<file path="src/rtl/tinker_pkg.sv">
// Shared types and constants for the Tinker instruction-fetch stage.
package tinker_pkg;

  localparam logic [63:0] RESET_PC_DEFAULT = 64'h2000;
  localparam int unsigned INSTR_BYTES      = 4;

  typedef enum logic {
    RUN,
    FAULT
  } fetch_state_t;

  typedef struct packed {
    logic [31:0] instr;
    logic [63:0] pc;
  } fetch_entry_t;

endpackage

</file>
<file path="src/rtl/fetch_fifo.sv">
// Small synchronous FIFO of fetched instructions with their PCs; flush wins over push.
module fetch_fifo
  import tinker_pkg::*;
#(
  parameter  int unsigned DEPTH = 2,
  localparam int unsigned AW    = (DEPTH > 1) ? $clog2(DEPTH) : 1,
  localparam int unsigned CW    = $clog2(DEPTH) + 1
) (
  input  logic          clk,
  input  logic          rst_n,
  input  logic          push,
  input  fetch_entry_t  push_data,
  input  logic          pop,
  input  logic          flush,
  output logic [CW-1:0] count,
  output fetch_entry_t  head
);

  fetch_entry_t  mem [DEPTH];
  logic [AW-1:0] rd_ptr;
  logic [AW-1:0] wr_ptr;
  logic          do_pop;

  assign do_pop = pop && (count != '0);
  assign head   = mem[rd_ptr];

  always_ff @(posedge clk) begin
    if (!rst_n || flush) begin
      rd_ptr <= '0;
      wr_ptr <= '0;
      count  <= '0;
    end else begin
      if (push) begin
        wr_ptr <= wr_ptr + 1'b1;
      end
      if (do_pop) begin
        rd_ptr <= rd_ptr + 1'b1;
      end
      count <= count + CW'(push) - CW'(do_pop);
    end
  end

  // Storage carries no reset; only the pointers define what is valid.
  always_ff @(posedge clk) begin
    if (rst_n && !flush && push) begin
      mem[wr_ptr] <= push_data;
    end
  end

  a_no_push_when_full: assert property (@(posedge clk) disable iff (!rst_n)
    !(push && !flush && (count == CW'(DEPTH))));

endmodule

</file>
<file path="src/rtl/tinker_fetch.sv">
// Tinker fetch stage: PC sequencing, credit-limited imem requests, response buffering and redirects.
module tinker_fetch
  import tinker_pkg::*;
#(
  parameter logic [63:0] RESET_PC = RESET_PC_DEFAULT,
  parameter int unsigned MEM_SIZE = 524288,
  parameter int unsigned DEPTH    = 2
) (
  input  logic        clk,
  input  logic        rst_n,
  output logic        imem_req_valid,
  input  logic        imem_req_ready,
  output logic [63:0] imem_req_addr,
  input  logic        imem_rsp_valid,
  input  logic [31:0] imem_rsp_data,
  input  logic        redirect_valid,
  input  logic [63:0] redirect_pc,
  output logic        dec_valid,
  input  logic        dec_ready,
  output logic [31:0] dec_instr,
  output logic [63:0] dec_pc,
  output logic        fault
);

  localparam int unsigned CW = $clog2(DEPTH) + 1;
  localparam int unsigned SW = CW + 1;

  fetch_state_t  state;
  logic [63:0]   pc;
  logic [63:0]   rsp_pc;
  logic [CW-1:0] outstanding;
  logic [CW-1:0] drop_cnt;
  logic [CW-1:0] fifo_count;

  logic          pc_ok;
  logic          credit;
  logic          req_fire;
  logic          redirect_take;
  logic          rsp_keep;
  logic          pop;
  fetch_entry_t  push_entry;
  fetch_entry_t  head;

  // Limit check done in 65 bits so a PC near 2^64 cannot wrap into range.
  assign pc_ok = (pc[1:0] == 2'b00) &&
                 (({1'b0, pc} + 65'(INSTR_BYTES)) <= 65'(MEM_SIZE));

  assign credit = (SW'(fifo_count) + SW'(outstanding)) < SW'(DEPTH);

  assign imem_req_valid = rst_n && (state == RUN) && !redirect_valid && credit && pc_ok;
  assign imem_req_addr  = pc;
  assign req_fire       = imem_req_valid && imem_req_ready;

  assign redirect_take = redirect_valid && (state == RUN);
  assign rsp_keep      = imem_rsp_valid && (drop_cnt == '0) && !redirect_take;

  assign dec_valid = rst_n && (fifo_count != '0);
  assign dec_instr = head.instr;
  assign dec_pc    = head.pc;
  assign pop       = dec_valid && dec_ready;
  assign fault     = (state == FAULT);

  assign push_entry = '{instr: imem_rsp_data, pc: rsp_pc};

  always_ff @(posedge clk) begin
    if (!rst_n) begin
      state       <= RUN;
      pc          <= RESET_PC;
      rsp_pc      <= RESET_PC;
      outstanding <= '0;
      drop_cnt    <= '0;
    end else begin
      outstanding <= outstanding + CW'(req_fire) - CW'(imem_rsp_valid);
      if (redirect_take) begin
        // Everything still in flight, minus a response landing now, is stale.
        pc       <= redirect_pc;
        rsp_pc   <= redirect_pc;
        drop_cnt <= outstanding - CW'(imem_rsp_valid);
      end else begin
        if (req_fire) begin
          pc <= pc + 64'(INSTR_BYTES);
        end
        if (rsp_keep) begin
          rsp_pc <= rsp_pc + 64'(INSTR_BYTES);
        end
        if (imem_rsp_valid && (drop_cnt != '0)) begin
          drop_cnt <= drop_cnt - 1'b1;
        end
        if ((state == RUN) && !redirect_valid && !pc_ok) begin
          state <= FAULT;
        end
      end
    end
  end

  fetch_fifo #(
    .DEPTH (DEPTH)
  ) u_fifo (
    .clk       (clk),
    .rst_n     (rst_n),
    .push      (rsp_keep),
    .push_data (push_entry),
    .pop       (pop),
    .flush     (redirect_take),
    .count     (fifo_count),
    .head      (head)
  );

  a_rsp_has_owner: assert property (@(posedge clk) disable iff (!rst_n)
    !(imem_rsp_valid && (outstanding == '0)));

endmodule
</file>
<file path="config.mk">
export PLATFORM = ihp-sg13g2
export DESIGN_NAME = tinker_fetch
export DESIGN_NICKNAME = d
export VERILOG_FILES = /design/src/rtl/tinker_pkg.sv /design/src/rtl/fetch_fifo.sv /design/src/rtl/tinker_fetch.sv
export SDC_FILE = /design/constraint.sdc
export NUM_CORES = 1
export LEC_CHECK = 0
export BUFFER_PORTS_ARGS = -buffer_cell sg13g2_buf_2
export CAP_MARGIN = 10
export CELL_PAD_IN_SITES_DETAIL_PLACEMENT = 0
export CELL_PAD_IN_SITES_GLOBAL_PLACEMENT = 2
export CORE_MARGIN = 17
export CORE_UTILIZATION = 40
export CTS_CLUSTER_DIAMETER = 50
export CTS_CLUSTER_SIZE = 4
export DETAILED_ROUTE_END_ITERATION = 7
export PLACE_DENSITY_LB_ADDON = 0.05
export SYNTH_ARGS = -nofsm -noshare
export SYNTH_HDL_FRONTEND = slang
export SYNTH_SLANG_ARGS = --single-unit
</file>
<file path="constraint.sdc">
create_clock -name clk -period 2.75 [get_ports clk]
set_input_delay 0.4125 -clock clk [delete_from_list [all_inputs] [get_ports clk]]
set_output_delay 0.4125 -clock clk [all_outputs]
set_load 0.1 [all_outputs]
</file>
<file path="ihp-sg13g2_excerpts/config.mk">
# Some lines of ihp-sg13g2/config.mk
# The design's config.mk overrides what is set with ?=.
export DONT_USE_CELLS += \
sg13g2_lgcp_1 \
sg13g2_sighold \
sg13g2_slgcp_1 \
sg13g2_dfrbp_2
export CORE_MARGIN ?= 17.5
export PLACE_DENSITY ?= 0.65
export MIN_ROUTING_LAYER    ?= Metal2
export MAX_ROUTING_LAYER    ?= Metal5
</file>
<file path="ihp-sg13g2_excerpts/tech.lef">
# Some lines of ihp-sg13g2/lef/sg13g2_tech.lef
LAYER Metal2
  TYPE ROUTING ;
  DIRECTION VERTICAL ;
  PITCH 0.48 ;
  WIDTH 0.20 ;
END Metal2
LAYER Metal3
  TYPE ROUTING ;
  DIRECTION HORIZONTAL ;
  PITCH 0.42 ;
  WIDTH 0.20 ;
END Metal3
LAYER Metal4
  TYPE ROUTING ;
  DIRECTION VERTICAL ;
  PITCH 0.48 ;
  WIDTH 0.20 ;
END Metal4
LAYER Metal5
  TYPE ROUTING ;
  DIRECTION HORIZONTAL ;
  PITCH 0.42 ;
  WIDTH 0.20 ;
END Metal5
# Some lines of ihp-sg13g2/lef/sg13g2_stdcell.lef
SITE CoreSite
  CLASS CORE ;
  SIZE 0.48 BY 3.78 ;
END CoreSite
</file>
<file path="ihp-sg13g2_excerpts/setRC.tcl">
# Some lines of ihp-sg13g2/setRC.tcl
# Resistance in kohm and capacitance in pF, per um of wire. Final timing uses extracted values instead.
set_layer_rc -layer Metal2 -resistance 2.53519E-03 -capacitance 1.69121E-04
set_layer_rc -layer Metal3 -resistance 1.54329E-03 -capacitance 1.82832E-04
set_layer_rc -layer Metal4 -resistance 6.31424E-04 -capacitance 1.66454E-04
set_layer_rc -layer Metal5 -resistance 6.84051E-04 -capacitance 8.57431E-05
set_wire_rc -signal -resistance 2.07259E-03 -capacitance 1.73072E-04
set_wire_rc -clock -resistance 2.48603E-03 -capacitance 1.44812E-04
</file>
<file path="ihp-sg13g2_excerpts/cells.lib">
/* Parts of the Liberty data used for synthesis and timing (excerpt, values as in the source). It
   holds, for a selection of cell families, the type with the most total area after synthesis (run
   1). It also covers part of the worst setup path after synthesis (run 1). Some of that path's arcs
   have their delay table, in full. Of an arc's conditions, only those that set its delay on the
   path are kept. Other cells, attributes and tables are omitted. */
/* ihp-sg13g2/lib/sg13g2_stdcell_typ_1p20V_25C.lib */
library (sg13g2_stdcell_typ_1p20V_25C) {
  delay_model : table_lookup;
  capacitive_load_unit (1,pf);
  leakage_power_unit : "1pW";
  time_unit : "1ns";
  voltage_unit : "1V";
  nom_temperature : 25;
  nom_voltage : 1.2;
  operating_conditions (sg13g2_stdcell_typ_1p20V_25C) {
    process : 1;
    temperature : 25;
    voltage : 1.2;
  }
  lu_table_template (TIMING_DELAY_7x7ds1) {
    variable_1 : input_net_transition;
    variable_2 : total_output_net_capacitance;
  }
  cell (sg13g2_a21oi_1) {
    area : 9.072;
    cell_leakage_power : 114.477;
    pin (Y) {
      direction : "output";
      function : "!((A1*A2)+B1)";
      max_capacitance : 0.3;
    }
    pin (A1) {
      direction : "input";
      capacitance : 0.00301392;
    }
    pin (A2) {
      direction : "input";
      capacitance : 0.00304949;
    }
    pin (B1) {
      direction : "input";
      capacitance : 0.00287829;
    }
  }
  cell (sg13g2_and2_1) {
    area : 9.072;
    pin (X) {
      direction : "output";
      function : "(A*B)";
      max_capacitance : 0.3;
      timing () {
        related_pin : "B";
        timing_sense : positive_unate;
        timing_type : combinational;
        cell_rise (TIMING_DELAY_7x7ds1) {
          index_1 ("0.0186, 0.0966, 0.174, 0.3294, 0.6408, 1.263, 2.5074");
          index_2 ("0.001, 0.0234, 0.039, 0.0648, 0.108, 0.18, 0.3");
          values ( \
            "0.0708644, 0.139707, 0.183297, 0.254913, 0.374553, 0.573992, 0.906072", \
            "0.101782, 0.171414, 0.21506, 0.286705, 0.406499, 0.60576, 0.938076", \
            "0.12286, 0.19369, 0.237393, 0.309169, 0.428788, 0.628273, 0.960245", \
            "0.153264, 0.226618, 0.270243, 0.341977, 0.461873, 0.661303, 0.993491", \
            "0.194895, 0.275986, 0.319144, 0.390797, 0.510158, 0.709518, 1.04161", \
            "0.249501, 0.343695, 0.388548, 0.460117, 0.57928, 0.778562, 1.11102", \
            "0.321032, 0.436225, 0.485923, 0.559083, 0.679413, 0.879465, 1.2122" \
          );
        }
      }
    }
    pin (A) {
      direction : "input";
      capacitance : 0.00254256;
    }
    pin (B) {
      direction : "input";
      capacitance : 0.00253612;
    }
  }
  cell (sg13g2_buf_8) {
    area : 23.5872;
    pin (X) {
      direction : "output";
      function : "A";
      max_capacitance : 2.4;
      timing () {
        related_pin : "A";
        timing_sense : positive_unate;
        timing_type : combinational;
        cell_fall (TIMING_DELAY_7x7ds1) {
          index_1 ("0.0186, 0.0966, 0.174, 0.3294, 0.6408, 1.263, 2.5074");
          index_2 ("0.001, 0.1872, 0.312, 0.5184, 0.864, 1.44, 2.4");
          values ( \
            "0.0630408, 0.128584, 0.164302, 0.222447, 0.319423, 0.480942, 0.749679", \
            "0.100198, 0.166951, 0.202729, 0.260967, 0.357986, 0.519298, 0.787991", \
            "0.124937, 0.193854, 0.229647, 0.287936, 0.384826, 0.546217, 0.814808", \
            "0.160674, 0.234479, 0.270332, 0.328381, 0.425315, 0.58644, 0.855168", \
            "0.209615, 0.292884, 0.329405, 0.386781, 0.483137, 0.643491, 0.912004", \
            "0.270826, 0.368124, 0.405768, 0.465241, 0.5607, 0.720198, 0.98756", \
            "0.347584, 0.465706, 0.509064, 0.569767, 0.666411, 0.82741, 1.09411" \
          );
        }
      }
    }
    pin (A) {
      direction : "input";
      capacitance : 0.00856578;
    }
  }
  cell (sg13g2_dfrbpq_1) {
    area : 48.9888;
    cell_leakage_power : 510.516;
    pin (Q) {
      direction : "output";
      function : "IQ";
      max_capacitance : 0.3;
    }
    pin (CLK) {
      direction : "input";
      capacitance : 0.00276968;
    }
    pin (D) {
      direction : "input";
      capacitance : 0.00141962;
    }
    pin (RESET_B) {
      direction : "input";
      capacitance : 0.00508666;
    }
    ff (IQ,IQN) {
      clear : "RESET_B'";
      clocked_on : "CLK";
      next_state : "D";
    }
  }
  cell (sg13g2_mux2_1) {
    area : 18.144;
    cell_leakage_power : 246.339;
    pin (X) {
      direction : "output";
      function : "(!S*A0)+(S*A1)";
      max_capacitance : 0.3;
    }
    pin (A0) {
      direction : "input";
      capacitance : 0.00278055;
    }
    pin (A1) {
      direction : "input";
      capacitance : 0.00288461;
    }
    pin (S) {
      direction : "input";
      capacitance : 0.00505031;
    }
  }
  cell (sg13g2_nand2_1) {
    area : 7.2576;
    cell_leakage_power : 81.2456;
    pin (Y) {
      direction : "output";
      function : "!(A*B)";
      max_capacitance : 0.3;
    }
    pin (A) {
      direction : "input";
      capacitance : 0.00288593;
    }
    pin (B) {
      direction : "input";
      capacitance : 0.00297812;
    }
  }
  cell (sg13g2_xnor2_1) {
    area : 14.5152;
    pin (Y) {
      direction : "output";
      function : "!(A^B)";
      max_capacitance : 0.3;
      timing () {
        related_pin : "B";
        timing_sense : positive_unate;
        timing_type : combinational;
        when : "A";
        cell_fall (TIMING_DELAY_7x7ds1) {
          index_1 ("0.0186, 0.0966, 0.174, 0.3294, 0.6408, 1.263, 2.5074");
          index_2 ("0.001, 0.0234, 0.039, 0.0648, 0.108, 0.18, 0.3");
          values ( \
            "0.0719399, 0.16319, 0.226812, 0.332832, 0.510714, 0.807499, 1.30246", \
            "0.103958, 0.197621, 0.261463, 0.36738, 0.544958, 0.841922, 1.3369", \
            "0.124748, 0.219568, 0.283388, 0.389361, 0.566959, 0.863857, 1.35867", \
            "0.154555, 0.252014, 0.315671, 0.421833, 0.598694, 0.895938, 1.39053", \
            "0.19492, 0.296388, 0.360298, 0.466335, 0.643191, 0.939194, 1.43381", \
            "0.244924, 0.354675, 0.419307, 0.524735, 0.701758, 0.997893, 1.49123", \
            "0.304219, 0.432399, 0.497355, 0.60497, 0.782212, 1.07803, 1.5721" \
          );
        }
      }
    }
    pin (A) {
      direction : "input";
      capacitance : 0.00562179;
    }
    pin (B) {
      direction : "input";
      capacitance : 0.00508831;
    }
  }
}
</file>
The excerpt's cells in the synthesized netlist (run 1)
- instances and area (cell ; count ; area of all instances (sq um)):
    dfrbpq_1 ; 328 ; 16068.3
    mux2_1 ; 281 ; 5098.5
    a21oi_1 ; 123 ; 1115.9
    nand2_1 ; 151 ; 1095.9
    xnor2_1 ; 48 ; 696.7
    and2_1 ; 18 ; 163.3
    buf_8 ; 4 ; 94.3
    other types (31) ; 511 ; 4953.3
    all cells ; 1464 ; 29286.2

Cell delays on the worst setup path before layout (run 1)
Ideal clock, no wire load.
- path type: reg2out
- launch clock arrival: 0.0000 ns
- arc by arc (cell ; arc ; edge in and out ; slew at the input (ns) ; fanout ; output load (pF) ; arc delay (ns) ; arrival at the output (ns)):
    dfrbpq_1 ; CLK -> Q ; rise -> rise ; 0.0000 ; 4 ; 0.1086 ; 0.4488 ; 0.4488
    nand4_1 ; B -> Y ; rise -> fall ; 0.4445 ; 3 ; 0.0119 ; 0.2752 ; 0.7240
    nor4_2 ; A -> Y ; fall -> rise ; 0.2257 ; 1 ; 0.0087 ; 0.2084 ; 0.9323
    buf_8 ; A -> X ; rise -> rise ; 0.1544 ; 10 ; 0.0300 ; 0.1238 ; 1.0561
    and4_1 ; C -> X ; rise -> rise ; 0.0345 ; 1 ; 0.0087 ; 0.1701 ; 1.2262
    buf_8 ; A -> X ; rise -> rise ; 0.0611 ; 5 ; 0.0169 ; 0.0828 ; 1.3090
    nand4_1 ; C -> Y ; rise -> fall ; 0.0240 ; 1 ; 0.0051 ; 0.1133 ; 1.4223
    xnor2_1 ; B -> Y ; fall -> fall ; 0.1596 ; 2 ; 0.0051 ; 0.1383 ; 1.5606
    or4_1 ; A -> X ; fall -> fall ; 0.1011 ; 1 ; 0.0084 ; 0.2424 ; 1.8031
    buf_8 ; A -> X ; fall -> fall ; 0.0595 ; 10 ; 0.0345 ; 0.0944 ; 1.8975
    nor3_1 ; C -> Y ; fall -> rise ; 0.0297 ; 2 ; 0.0056 ; 0.0999 ; 1.9974
    and2_1 ; B -> X ; rise -> rise ; 0.1162 ; 1 ; 0.1000 ; 0.3900 ; 2.3874
- arrival: 2.3874 ns
- data required time: 2.3375 ns
- path slack: -0.0499 ns

==> flow_summary_export.csv, run 1 <==
group,metric,value,unit
run_status,status,"finished with violations",
run_status,failed_checks,"max-fanout violations",
cells_and_area,multi_input_area,12100,µm²
pwr,intPower,14300,µW
cells_and_area,register_area,16100,µm²
yosys,synth_seq_area_share,54.9,%
die,core_region_area,72500,µm²
yosys,synth-seq-cells,328,
clocking,cts_buffers,102,
pwr,seq_power_share,42.1,%
die,start_util,40.4,%
die,ios,265,
detailed_routing,dr.pass1.iters,5,
worst_setup_path,max_stage_delay,220,ps
timing,setup_viol,0,
die,fp.dieH,305,µm
detailed_routing,post_drt_wl_per_cell,29.7,µm
pwr,netSwitchingFraction,23.3,%
worst_setup_path,cp_cell_sequence,"nand4_1, buf_1, nor4_2, buf_2, nand4_1, mux2_1, nor3_1, nand2_2, nor3_2, and2_2, buf_16",
timing,fin_skew,5.63,ps
timing,report.final.slew_viol_count,0,
pwr,power_density,468,nW/µm²
worst_setup_path,critPathTopFamily,"simple AND/OR/NAND/NOR gates",
clocking,clockBufferDepth,3,
global_route,antenna_found_initial,0,
placed_design,place_congestion,0.554,
timing,setup_slack,90.0,ps
clocking,root_buffer,"buf_8",
clocking,cts.clk_slew.worst_paths,20,ps
timing,holdWs,186,ps
yosys,postSynthCellCount,1464,
worst_setup_path,cp_slowest_cell,"dfrbpq_1",
detailed_routing,via_per_inst,5.49,
global_route,grt_pass1_wl,99800,µm
timing,hold_violations,0,
worst_setup_path,cp.required,2340,ps
pwr,p_sw,4370,µW
global_route,grtUsageTotal,9.38,%
die,taps,0,
timing,rsz0062_at_grt,"true",
timing,drv_fanout,1,
timing,min_period,2660,ps
global_route,overflow,0,
worst_setup_path,crit_type,"flip-flop to primary output",
worst_setup_path,startpoint_type,"flip-flop",
pwr,ir_drop,0.00963,V
detailed_routing,drc,0,
timing,max_freq,376,MHz
yosys,synth_flop_cell,"dfrbpq_1",
worst_setup_path,critical_path.max_fanout,4,
clocking,cts_sinks,328,
global_route,grt_pass1_vias,13553,
global_route,grt_start_max_net_pins,17,
detailed_routing,routed_wl,67500,µm
clocking,insertion_delay,410,ps
cells_and_area,fill_cells,3890,
die,die_x,305,µm
cells_and_area,layout-drive-gt1-share,19.4,%
detailed_routing,num_vias,12485,
detailed_routing,ant_nets,0,
pwr,clkPwrFrac,42.6,%
worst_setup_path,rrSetupSlack,110,ps
clocking,htreeDepth,4,
pwr,p_comb_share,15.2,%
worst_setup_path,arrival,2250,ps
die,die_area,92800,µm²
cells_and_area,design_area,40000,µm²
placed_design,dpl.hpwl,53700,µm
cells_and_area,synthToLayoutAreaGrowth,36.5,%
timing,fin_crit_sh,96.7,%
yosys,yosysUniqueCellTypes,38,
worst_setup_path,crit_top_cell,"nand4_1",
detailed_routing,drtIter0Drc,540,
timing,tightest_slew,353,ps
placed_design,dp_slack,240,ps
clocking,cts_tree,"built",
die,num_rows,71,
cells_and_area,fin_nets,2357,
cells_and_area,insertedDiodeCount,0,
cells_and_area,stdcell_count,2273,
run,cap_violations,0,
timing,relSlewSlack,85.9,%
placed_design,io_buffer_count,264,
yosys,synth_area,29300,µm²
worst_setup_path,cp.buffers_inverters,3,
yosys,ys_warn_count,1,
pwr,leakagePower,2.33,µW
hold_path,hold_class,"primary input to flip-flop",
yosys,avgSynthCellArea,20.0,µm²
worst_setup_path,crit_path_end_kind,"primary output",
placed_design,place_inst,2085,
placed_design,place_area,34200,µm²
[final timing paths]
| kind | cells after the start | to | startpoint |
|---|---|---|---|
| max reg2reg | 31 | imem_req_addr[18] | imem_req_addr[14] |
| min | 3 | imem_req_addr[21] | redirect_pc[21] |
| min reg2reg | 2 | u_fifo.mem[1][29] | u_fifo.mem[1][29] |
| max | 11 | imem_req_valid | imem_req_addr[22] |
[through the flow]
step | setup TNS, ps | power [µW] | utilization (%)
floorplan | 0 | 10100 | -
global placement | 0 | 10800 | 47.1
detailed placement | 0 | 10800 | 47.1
CTS | 0 | 18800 | 54.6
global route | -100 | 19300 | 55.1
finish | 0 | 18700 | 55.1
[tightest hold or removal path: cells and delay by family]
kind / cells / cell delay, ps
AOI/OAI and AO/OA: 1 / 50
buffers and inverters: 1 / 70
and+or+nand+nor: 1 / 30
[cells by family (layout without fill, tap and decap cells)]
group | after synthesis | in the layout | synth area share, %
other cells | 1 | 328 | 0.0248
simple gates | 414 | 414 | 13.0
mux | 283 | 283 | 17.5
xor+xnor | 74 | 74 | 3.67
compound gates | 217 | 217 | 6.92
buf+inv | 147 | 629 | 3.95
flops | 328 | 328 | 54.9
[flip-flops by register name (all words and copies together), names as in the netlist, named ones only]
name / cells
outstanding: 2
u_fifo.wr_ptr: 1
drop_cnt: 2
u_fifo.mem: 192
fault: 1
u_fifo.count: 2
rsp_pc: 63
u_fifo.rd_ptr: 1
imem_req_addr: 63
[cells in the mapped netlist, types with 3 or more instances]
cell | instances | area [µm²]
and4_1 | 8 | 116
mux2_1 | 281 | 5100
buf_8 | 4 | 94.3
nand3b_1 | 3 | 38.1
a221oi_1 | 5 | 72.6
or2_1 | 8 | 72.6
or4_1 | 5 | 72.6
a21oi_1 | 123 | 1120
or3_1 | 3 | 38.1
buf_1 | 93 | 675
and2_1 | 18 | 163
xor2_1 | 26 | 377
buf_2 | 14 | 127
nor3_1 | 32 | 290
inv_1 | 29 | 158
nand4_1 | 39 | 425
nand3_1 | 37 | 336
nor4_1 | 24 | 261
o21ai_1 | 81 | 735
xnor2_1 | 48 | 697
nor2_1 | 44 | 319
nor2b_1 | 4 | 36.3
nand2_1 | 151 | 1100
nand2b_1 | 9 | 81.6
dfrbpq_1 | 328 | 16100
a21o_1 | 5 | 63.5
nor2_2 | 3 | 32.7
buf_4 | 7 | 102
and3_1 | 10 | 127
nor4_2 | 11 | 240
[final cells by class]
type	instances	area share [%]
multi-input combinational	988	30.4
clock buffer	113	12.8
clock inverter	9	0.136
sequential	328	40.2
inverter	29	0.395
tie	328	5.95
timing repair buffer	478	10.2
[cells in the final DEF, fill, tap and decap left out, drive strengths merged, types with 4 or more instances in the layout]
| cell type | netlist | routed |
|---|---|---|
| and4 | 9 | 9 |
| nand2b | 9 | 9 |
| mux2 | 283 | 283 |
| or2 | 9 | 9 |
| a21oi | 125 | 125 |
| nand2 | 152 | 152 |
| and3 | 10 | 10 |
| tiehi | 1 | 328 |
| dfrbpq | 328 | 328 |
| nor2b | 4 | 4 |
| o21ai | 81 | 81 |
| and2 | 18 | 18 |
| nor3 | 32 | 32 |
| or4 | 7 | 7 |
| nor4 | 35 | 35 |
| inv | 29 | 38 |
| nor2 | 47 | 47 |
| xor2 | 26 | 26 |
| xnor2 | 48 | 48 |
| a21o | 5 | 5 |
| a221oi | 5 | 5 |
| buf | 118 | 591 |
| nand3 | 37 | 37 |
| nand4 | 39 | 39 |
[repair_timing]
action / CTS / global route
setup buffers: 32 / 37
hold buffers: 0 / 0
gates resized for setup: 4 / 22
endpoints found under the setup margin: 1 / 5
pin swaps: 5 / 20
[layer usage]
metal | global-route usage [%] | vias up | wire length (µm)
Metal1 | - | 6715 | -
Metal4 | 0 | 0 | 891
Metal2 | 20.6 | 5628 | 32700
Metal3 | 17.2 | 142 | 34000
Metal5 | 0 | - | 0
[power by group through the flow]
| stage | registers (µW) | logic, µW | clock network [µW] |
|---|---|---|---|
| after floorplan | 7970 | 2110 | 0 |
| after global placement | 7910 | 2840 | 0 |
| after CTS | 7900 | 2870 | 8050 |
| final | 7890 | 2850 | 7980 |
| after global routing | 7970 | 3020 | 8280 |
| after detailed placement | 7940 | 2860 | 0 |
(Power assumes the default switching activity.)
==> run 2: changes to the inputs <==
--- a/config.mk
+++ b/config.mk
@@ -14,7 +14,7 @@
 export CTS_CLUSTER_DIAMETER = 50
 export CTS_CLUSTER_SIZE = 4
 export DETAILED_ROUTE_END_ITERATION = 7
-export PLACE_DENSITY_LB_ADDON = 0.05
+export PLACE_DENSITY_LB_ADDON = 0.1
 export SYNTH_ARGS = -nofsm -noshare
 export SYNTH_HDL_FRONTEND = slang
 export SYNTH_SLANG_ARGS = --single-unit
==> run 2 against run 1 <==
The run still ends with max-fanout violations unresolved. Clock power about the same. Worst hold slack improved by 0.63 ps. Fmax decreased by 2.0%. Via count decreased by 0.95%. Largest power group unchanged.
==> flow_summary_export.csv, run 2 (same netlist as run 1, synthesis figures left out) <==
group,metric,value,unit
die,die_area,92800,µm²
hold_path,hold_start,"redirect_pc[62]",
worst_setup_path,arrival,2300,ps
timing,fin_crit_sh,98.7,%
worst_setup_path,crit_top_cell,"buf_1",
global_route,grt_start_max_net_pins,17,
worst_setup_path,crit_type,"flip-flop to primary output",
pwr,intPower,14400,µW
placed_design,place_congestion,0.553,
clocking,cts_buffers,104,
run_status,failed_checks,"max-fanout violations",
pwr,p_sw,4380,µW
clocking,cts_sinks,328,
timing,max_freq,368,MHz
timing,drv_fanout,1,
clocking,clockBufferDepth,3,
pwr,power_density,471,nW/µm²
worst_setup_path,cp_cell_sequence,"nand4_1, buf_2, buf_1, buf_1, buf_1, buf_1, buf_1, nor2_1, and4_1, a21oi_1, nor4_2, nand2_2, nor3_2, and2_2, buf_16",
cells_and_area,synthToLayoutAreaGrowth,35.8,%
global_route,grtUsageTotal,9.50,%
detailed_routing,drc,0,
cells_and_area,final_common_cell,"tiehi",
cells_and_area,fin_nets,2326,
timing,setup_viol,0,
timing,tightest_slew,459,ps
die,num_rows,71,
worst_setup_path,cp_slowest_cell,"nor4_2",
timing,min_period,2710,ps
die,start_util,40.4,%
timing,relSlewSlack,81.7,%
worst_setup_path,crit_path_end_kind,"primary output",
clocking,root_buffer,"buf_8",
clocking,insertion_delay,410,ps
worst_setup_path,cp.buffers_inverters,7,
timing,holdWs,187,ps
pwr,ir_drop,0.00675,V
worst_setup_path,cp.required,2340,ps
worst_setup_path,critical_path.max_fanout,4,
cells_and_area,insertedDiodeCount,0,
detailed_routing,dr.pass1.iters,5,
timing,report.final.slew_viol_count,0,
pwr,clkPwrFrac,42.7,%
run,cap_violations,0,
clocking,htreeDepth,4,
timing,hold_violations,0,
timing,fin_skew,6.35,ps
hold_path,hold_class,"primary input to flip-flop",
die,fp.dieH,305,µm
global_route,grt_pass1_wl,101000,µm
detailed_routing,num_vias,12366,
detailed_routing,drtIter0Drc,505,
cells_and_area,fill_cells,3942,
cells_and_area,multi_input_area,12100,µm²
cells_and_area,largest_register,"u_fifo.mem",
detailed_routing,routed_wl,67900,µm
pwr,seq_power_share,42.1,%
global_route,overflow,0,
pwr,finalPower,18700,µW
cells_and_area,most-common-layout-cells,"328 x tiehi, 322 x dfrbpq_1, 281 x mux2_1",
die,die_x,305,µm
worst_setup_path,reg2reg_from,"imem_req_addr[23]",
detailed_routing,via_per_inst,5.50,
pwr,p_comb_share,15.2,%
worst_setup_path,critPathTopFamily,"simple AND/OR/NAND/NOR gates",
worst_setup_path,max_stage_delay,250,ps
global_route,grt_pass1_vias,13580,
worst_setup_path,startpoint_type,"flip-flop",
detailed_routing,ant_nets,0,
cells_and_area,largest_reg_flops,192,
die,ios,265,
die,core_region_area,72500,µm²
worst_setup_path,critPathLaunch,"imem_req_addr[31]",
placed_design,io_buffer_count,264,
die,taps,0,
placed_design,dpl.hpwl,53900,µm
cells_and_area,layout-drive-gt1-share,19.7,%
detailed_routing,post_drt_wl_per_cell,30.2,µm
run_status,status,"finished with violations",
clocking,cts_tree,"built",
pwr,leakagePower,2.33,µW
timing,rsz0062_at_grt,"true",
cells_and_area,register_area,16100,µm²
global_route,antenna_found_initial,0,
clocking,cts.clk_slew.worst_paths,20,ps
pwr,netSwitchingFraction,23.4,%
[run 2: cell count changes in the layout (fill, tap and decap cells not counted), sizes merged]
cell,previous run,this run
buf,591,558
inv,38,45
[run 2: final cells by class]
cell class	count	share of cell area [%]
clock buffer	113	12.8
clock inverter	16	0.237
inverter	29	0.397
multi-input combinational	988	30.5
sequential	328	40.4
tie	328	5.99
timing repair buffer	445	9.65
[run 2: repair_timing]
action                     in CTS  in global routing
resized for setup              10                  9
setup buffers                  18                 25
pin swaps                      13                 13
setup endpoints to repair       1                  1
hold buffers                    0                  0
[run 2: metrics by stage]
stage                     utilization [%]  cell area (µm²)  worst slack, ps  TNS (ps)  std cells
after floorplan                         -            31700             59.8         0       1791
after global placement               47.1            34100              238         0       2075
after detailed placement             47.1            34100              149         0       2075
after CTS                            54.5            39500             17.1         0       2222
after global routing                 54.8            39800             -142      -142       2247
final                                54.8            39800             35.3         0       2247
[run 2: path summary, 6_finish.rpt]
path                                          end  slack, ps  depth (start not counted)
worst min-delay path            imem_req_addr[62]        190                          3
worst max register to register  imem_req_addr[15]        300                         14
worst max-delay path               imem_req_valid         40                         15
worst min register to register  u_fifo.mem[1][32]        280                          2
[run 2: power by group through the flow]
stage	clock [µW]	sequential, µW	combinational, µW
after floorplan	0	7970	2110
after global placement	0	7910	2850
after detailed placement	0	7940	2860
after CTS	8070	7900	2870
after global routing	8300	7970	3020
final	8000	7890	2850
[run 2: worst reg2reg max path: stages (launching register included)]
cell and delay [ps]:
dfrbpq_2 190, nand4_1 140, buf_1 100, nor4_2 140, buf_2 150, nand4_1 160
buf_1 110, a221oi_1 170, and4_2 240, nand2_2 70, buf_1 170, nor4_2 180
buf_1 260, a21oi_2 110, nor4_2 120
[run 2: metal layers]
| metal | share of wire (%) | vias up | routed length (µm) | GRT usage [%] |
|---|---|---|---|---|
| Metal1 | - | 6644 | - | - |
| Metal2 | 48 | 5564 | 32600 | 20.8 |
| Metal3 | 50 | 151 | 34100 | 17.3 |
| Metal4 | 1.6 | 7 | 1070 | 0.178 |
| Metal5 | 0.11 | - | 78 | 0 |
==> run 3: changes to the inputs <==
--- a/config.mk
+++ b/config.mk
@@ -10,7 +10,7 @@
 export CELL_PAD_IN_SITES_DETAIL_PLACEMENT = 0
 export CELL_PAD_IN_SITES_GLOBAL_PLACEMENT = 2
 export CORE_MARGIN = 17
-export CORE_UTILIZATION = 40
+export CORE_UTILIZATION = 36
 export CTS_CLUSTER_DIAMETER = 50
 export CTS_CLUSTER_SIZE = 4
 export DETAILED_ROUTE_END_ITERATION = 7
==> constraint.sdc (replaced) <==
create_clock -name clk -period 2.4 [get_ports clk]
set_input_delay 0.36 -clock clk [delete_from_list [all_inputs] [get_ports clk]]
set_output_delay 0.36 -clock clk [all_outputs]
set_load 0.1 [all_outputs]
==> run 3 against run 2 <==
The run ends with max-fanout violations, negative setup slack unresolved. Cell count is 1.3% higher. Cell area is 1.1% higher. Clock skew is 2.3 ps higher. Largest power group unchanged.
==> flow_summary_export.csv, run 3 (same netlist as run 1, synthesis figures left out) <==
group,metric,value,unit
run_status,status,"finished with violations",
run_status,failed_checks,"max-fanout violations, negative setup slack",
timing,fin_skew,8.61,ps
timing,holdWs,218,ps
worst_setup_path,crit_type,"flip-flop to primary output",
timing,drv_fanout,1,
worst_setup_path,critPathLaunch,"imem_req_addr[20]",
detailed_routing,wl_metal2,33300,µm
placed_design,place_area,34500,µm²
global_route,globalRoutemetal4Util,0.100,%
timing,report.final.slew_viol_count,0,
worst_setup_path,cp_slowest_cell,"mux2_1",
global_route,grt_use_metal2,19.2,%
clocking,root_buffer,"buf_16",
detailed_routing,routed_wl,69000,µm
pwr,power_density,538,nW/µm²
cells_and_area,final_util,50.5,%
cells_and_area,synthToLayoutAreaGrowth,37.3,%
worst_setup_path,arrival,2160,ps
detailed_routing,drtIter0Drc,454,
pwr,finalPower,21600,µW
clocking,hold_buffers,0,
timing,setup_viol,1,
clocking,clockBufferDepth,3,
worst_setup_path,reg2reg_to,"imem_req_addr[10]",
clocking,htreeDepth,4,
detailed_routing,dr.pass1.iters,5,
global_route,grtUsageTotal,8.78,%
cells_and_area,design_area,40200,µm²
global_route,grt_pass1_wl,102000,µm
cells_and_area,final_common_cell,"tiehi",
placed_design,place_congestion,0.544,
cells_and_area,most-common-layout-cells,"328 x tiehi, 292 x dfrbpq_1, 292 x buf_2",
worst_setup_path,startpoint_type,"flip-flop",
global_route,antenna_found_initial,0,
die,ios,265,
global_route,use_metal3,16.1,%
global_route,grt_pass1_vias,13556,
hold_path,hold_class,"primary input to flip-flop",
cells_and_area,insertedDiodeCount,0,
die,num_rows,74,
worst_setup_path,reg2reg_from,"imem_req_addr[20]",
timing,relSlewSlack,85.0,%
timing,rsz0062_at_grt,"true",
detailed_routing,drc,0,
cells_and_area,largest_register,"u_fifo.mem",
cells_and_area,fin_nets,2341,
timing,tightest_slew,376,ps
global_route,grt.busiest_layer,"Metal2",
cells_and_area,largest_reg_flops,192,
timing,fin_crit_sh,105,%
die,die_x,319,µm
die,fp.dieH,319,µm
worst_setup_path,critical_path.max_fanout,6,
worst_setup_path,crit_top_cell,"nand4_1",
timing,min_period,2520,ps
detailed_routing,wl_metal4,675,µm
worst_setup_path,rrSetupSlack,70,ps
clocking,cts.clk_slew.worst_paths,20,ps
detailed_routing,via_per_inst,5.47,
timing,hold_violations,0,
clocking,cts_sinks,328,
die,taps,0,
timing,max_freq,397,MHz
cells_and_area,layout-drive-gt1-share,21.8,%
worst_setup_path,endpoint,"imem_req_valid",
worst_setup_path,critPathTopFamily,"simple AND/OR/NAND/NOR gates",
die,core_region_area,79600,µm²
worst_setup_path,cp_cell_sequence,"nand4_1, nor4_1, buf_2, buf_8, nand4_1, mux2_1, and4_2, nand2_2, nor3_2, and2_2, buf_16",
worst_setup_path,cp.required,2040,ps
global_route,overflow,0,
detailed_routing,ant_nets,0,
clocking,insertion_delay,330,ps
worst_setup_path,cp.buffers_inverters,3,
detailed_routing,post_drt_wl_per_cell,30.3,µm
timing,setup_slack,-117,ps
worst_setup_path,max_stage_delay,220,ps
pwr,leakagePower,2.75,µW
die,start_util,36.8,%
clocking,cts_tree,"built",
global_route,grt_start_max_net_pins,17,
worst_setup_path,reg2reg_depth,13,
placed_design,io_buffer_count,264,
clocking,cts_buffers,105,
pwr,ir_drop,0.00942,V
worst_setup_path,crit_path_end_kind,"primary output",
run,cap_violations,0,
detailed_routing,num_vias,12442,
die,die_area,102000,µm²
detailed_routing,metal3_length,35100,µm
worst_setup_path,path_depth,11,
placed_design,dpl.hpwl,54900,µm
-- run 3: changes by cell type in the layout (fill, tap and decap cells not counted), sizes merged --
cell / before / now
buf: 558 / 586
inv: 45 / 46
-- run 3: how the worst min path moves through the flow --
stage,startpoint,endpoint,slack [ps],cells after the start
global placement,u_fifo.mem[1][53],u_fifo.mem[1][53],270,2
CTS,redirect_pc[26],imem_req_addr[26],170,3
floorplan,u_fifo.mem[1][10],u_fifo.mem[1][10],260,2
global route,redirect_pc[26],imem_req_addr[26],160,3
detailed placement,u_fifo.mem[1][59],u_fifo.mem[1][59],280,2
finish,redirect_pc[26],imem_req_addr[26],220,3
-- run 3: layer usage --
| layer | vias to the layer above | share of wire (%) |
|---|---|---|
| Metal5 | - | 0.048 |
| Metal4 | 4 | 0.98 |
| Metal3 | 105 | 51 |
| Metal2 | 5641 | 48 |
| Metal1 | 6692 | - |
-- run 3: cell type report --
type                            instances  area [µm²]
Fill cell                            4498       39400
Multi-Input combinational cell        988       12200
Inverter                               29         158
Clock inverter                         17         105
Sequential cell                       328       16100
Tie cell                              328        2380
Timing Repair Buffer                  459        4040
Clock buffer                          127        5230
-- run 3: through the flow --
stage / setup TNS, ps / worst slack (ps) / cells
after global placement: -584 / -137 / 2104
after global routing: -291 / -242 / 2276
after detailed placement: -364 / -107 / 2104
final: -117 / -117 / 2276
after CTS: -107 / -107 / 2264
after floorplan: 0 / 13.3 / 1791
-- run 3: worst reg2reg max path, delay by kind of cell, from the launching register on --
kind,cells,stage delay (ps)
simple gates,8,1360
buf+inv,4,450
mux,1,220
flops,1,180
-- run 3: timing repair --
item,CTS,global route
gates resized for setup,13,17
setup buffers,16,12
pin swaps,15,12
setup endpoints to repair,2,30
-- run 3: power breakdown --
group	switching, µW	internal [µW]
sequential	360	8670
clock	2400	6890
combinational	2300	1010
total	5060	16600
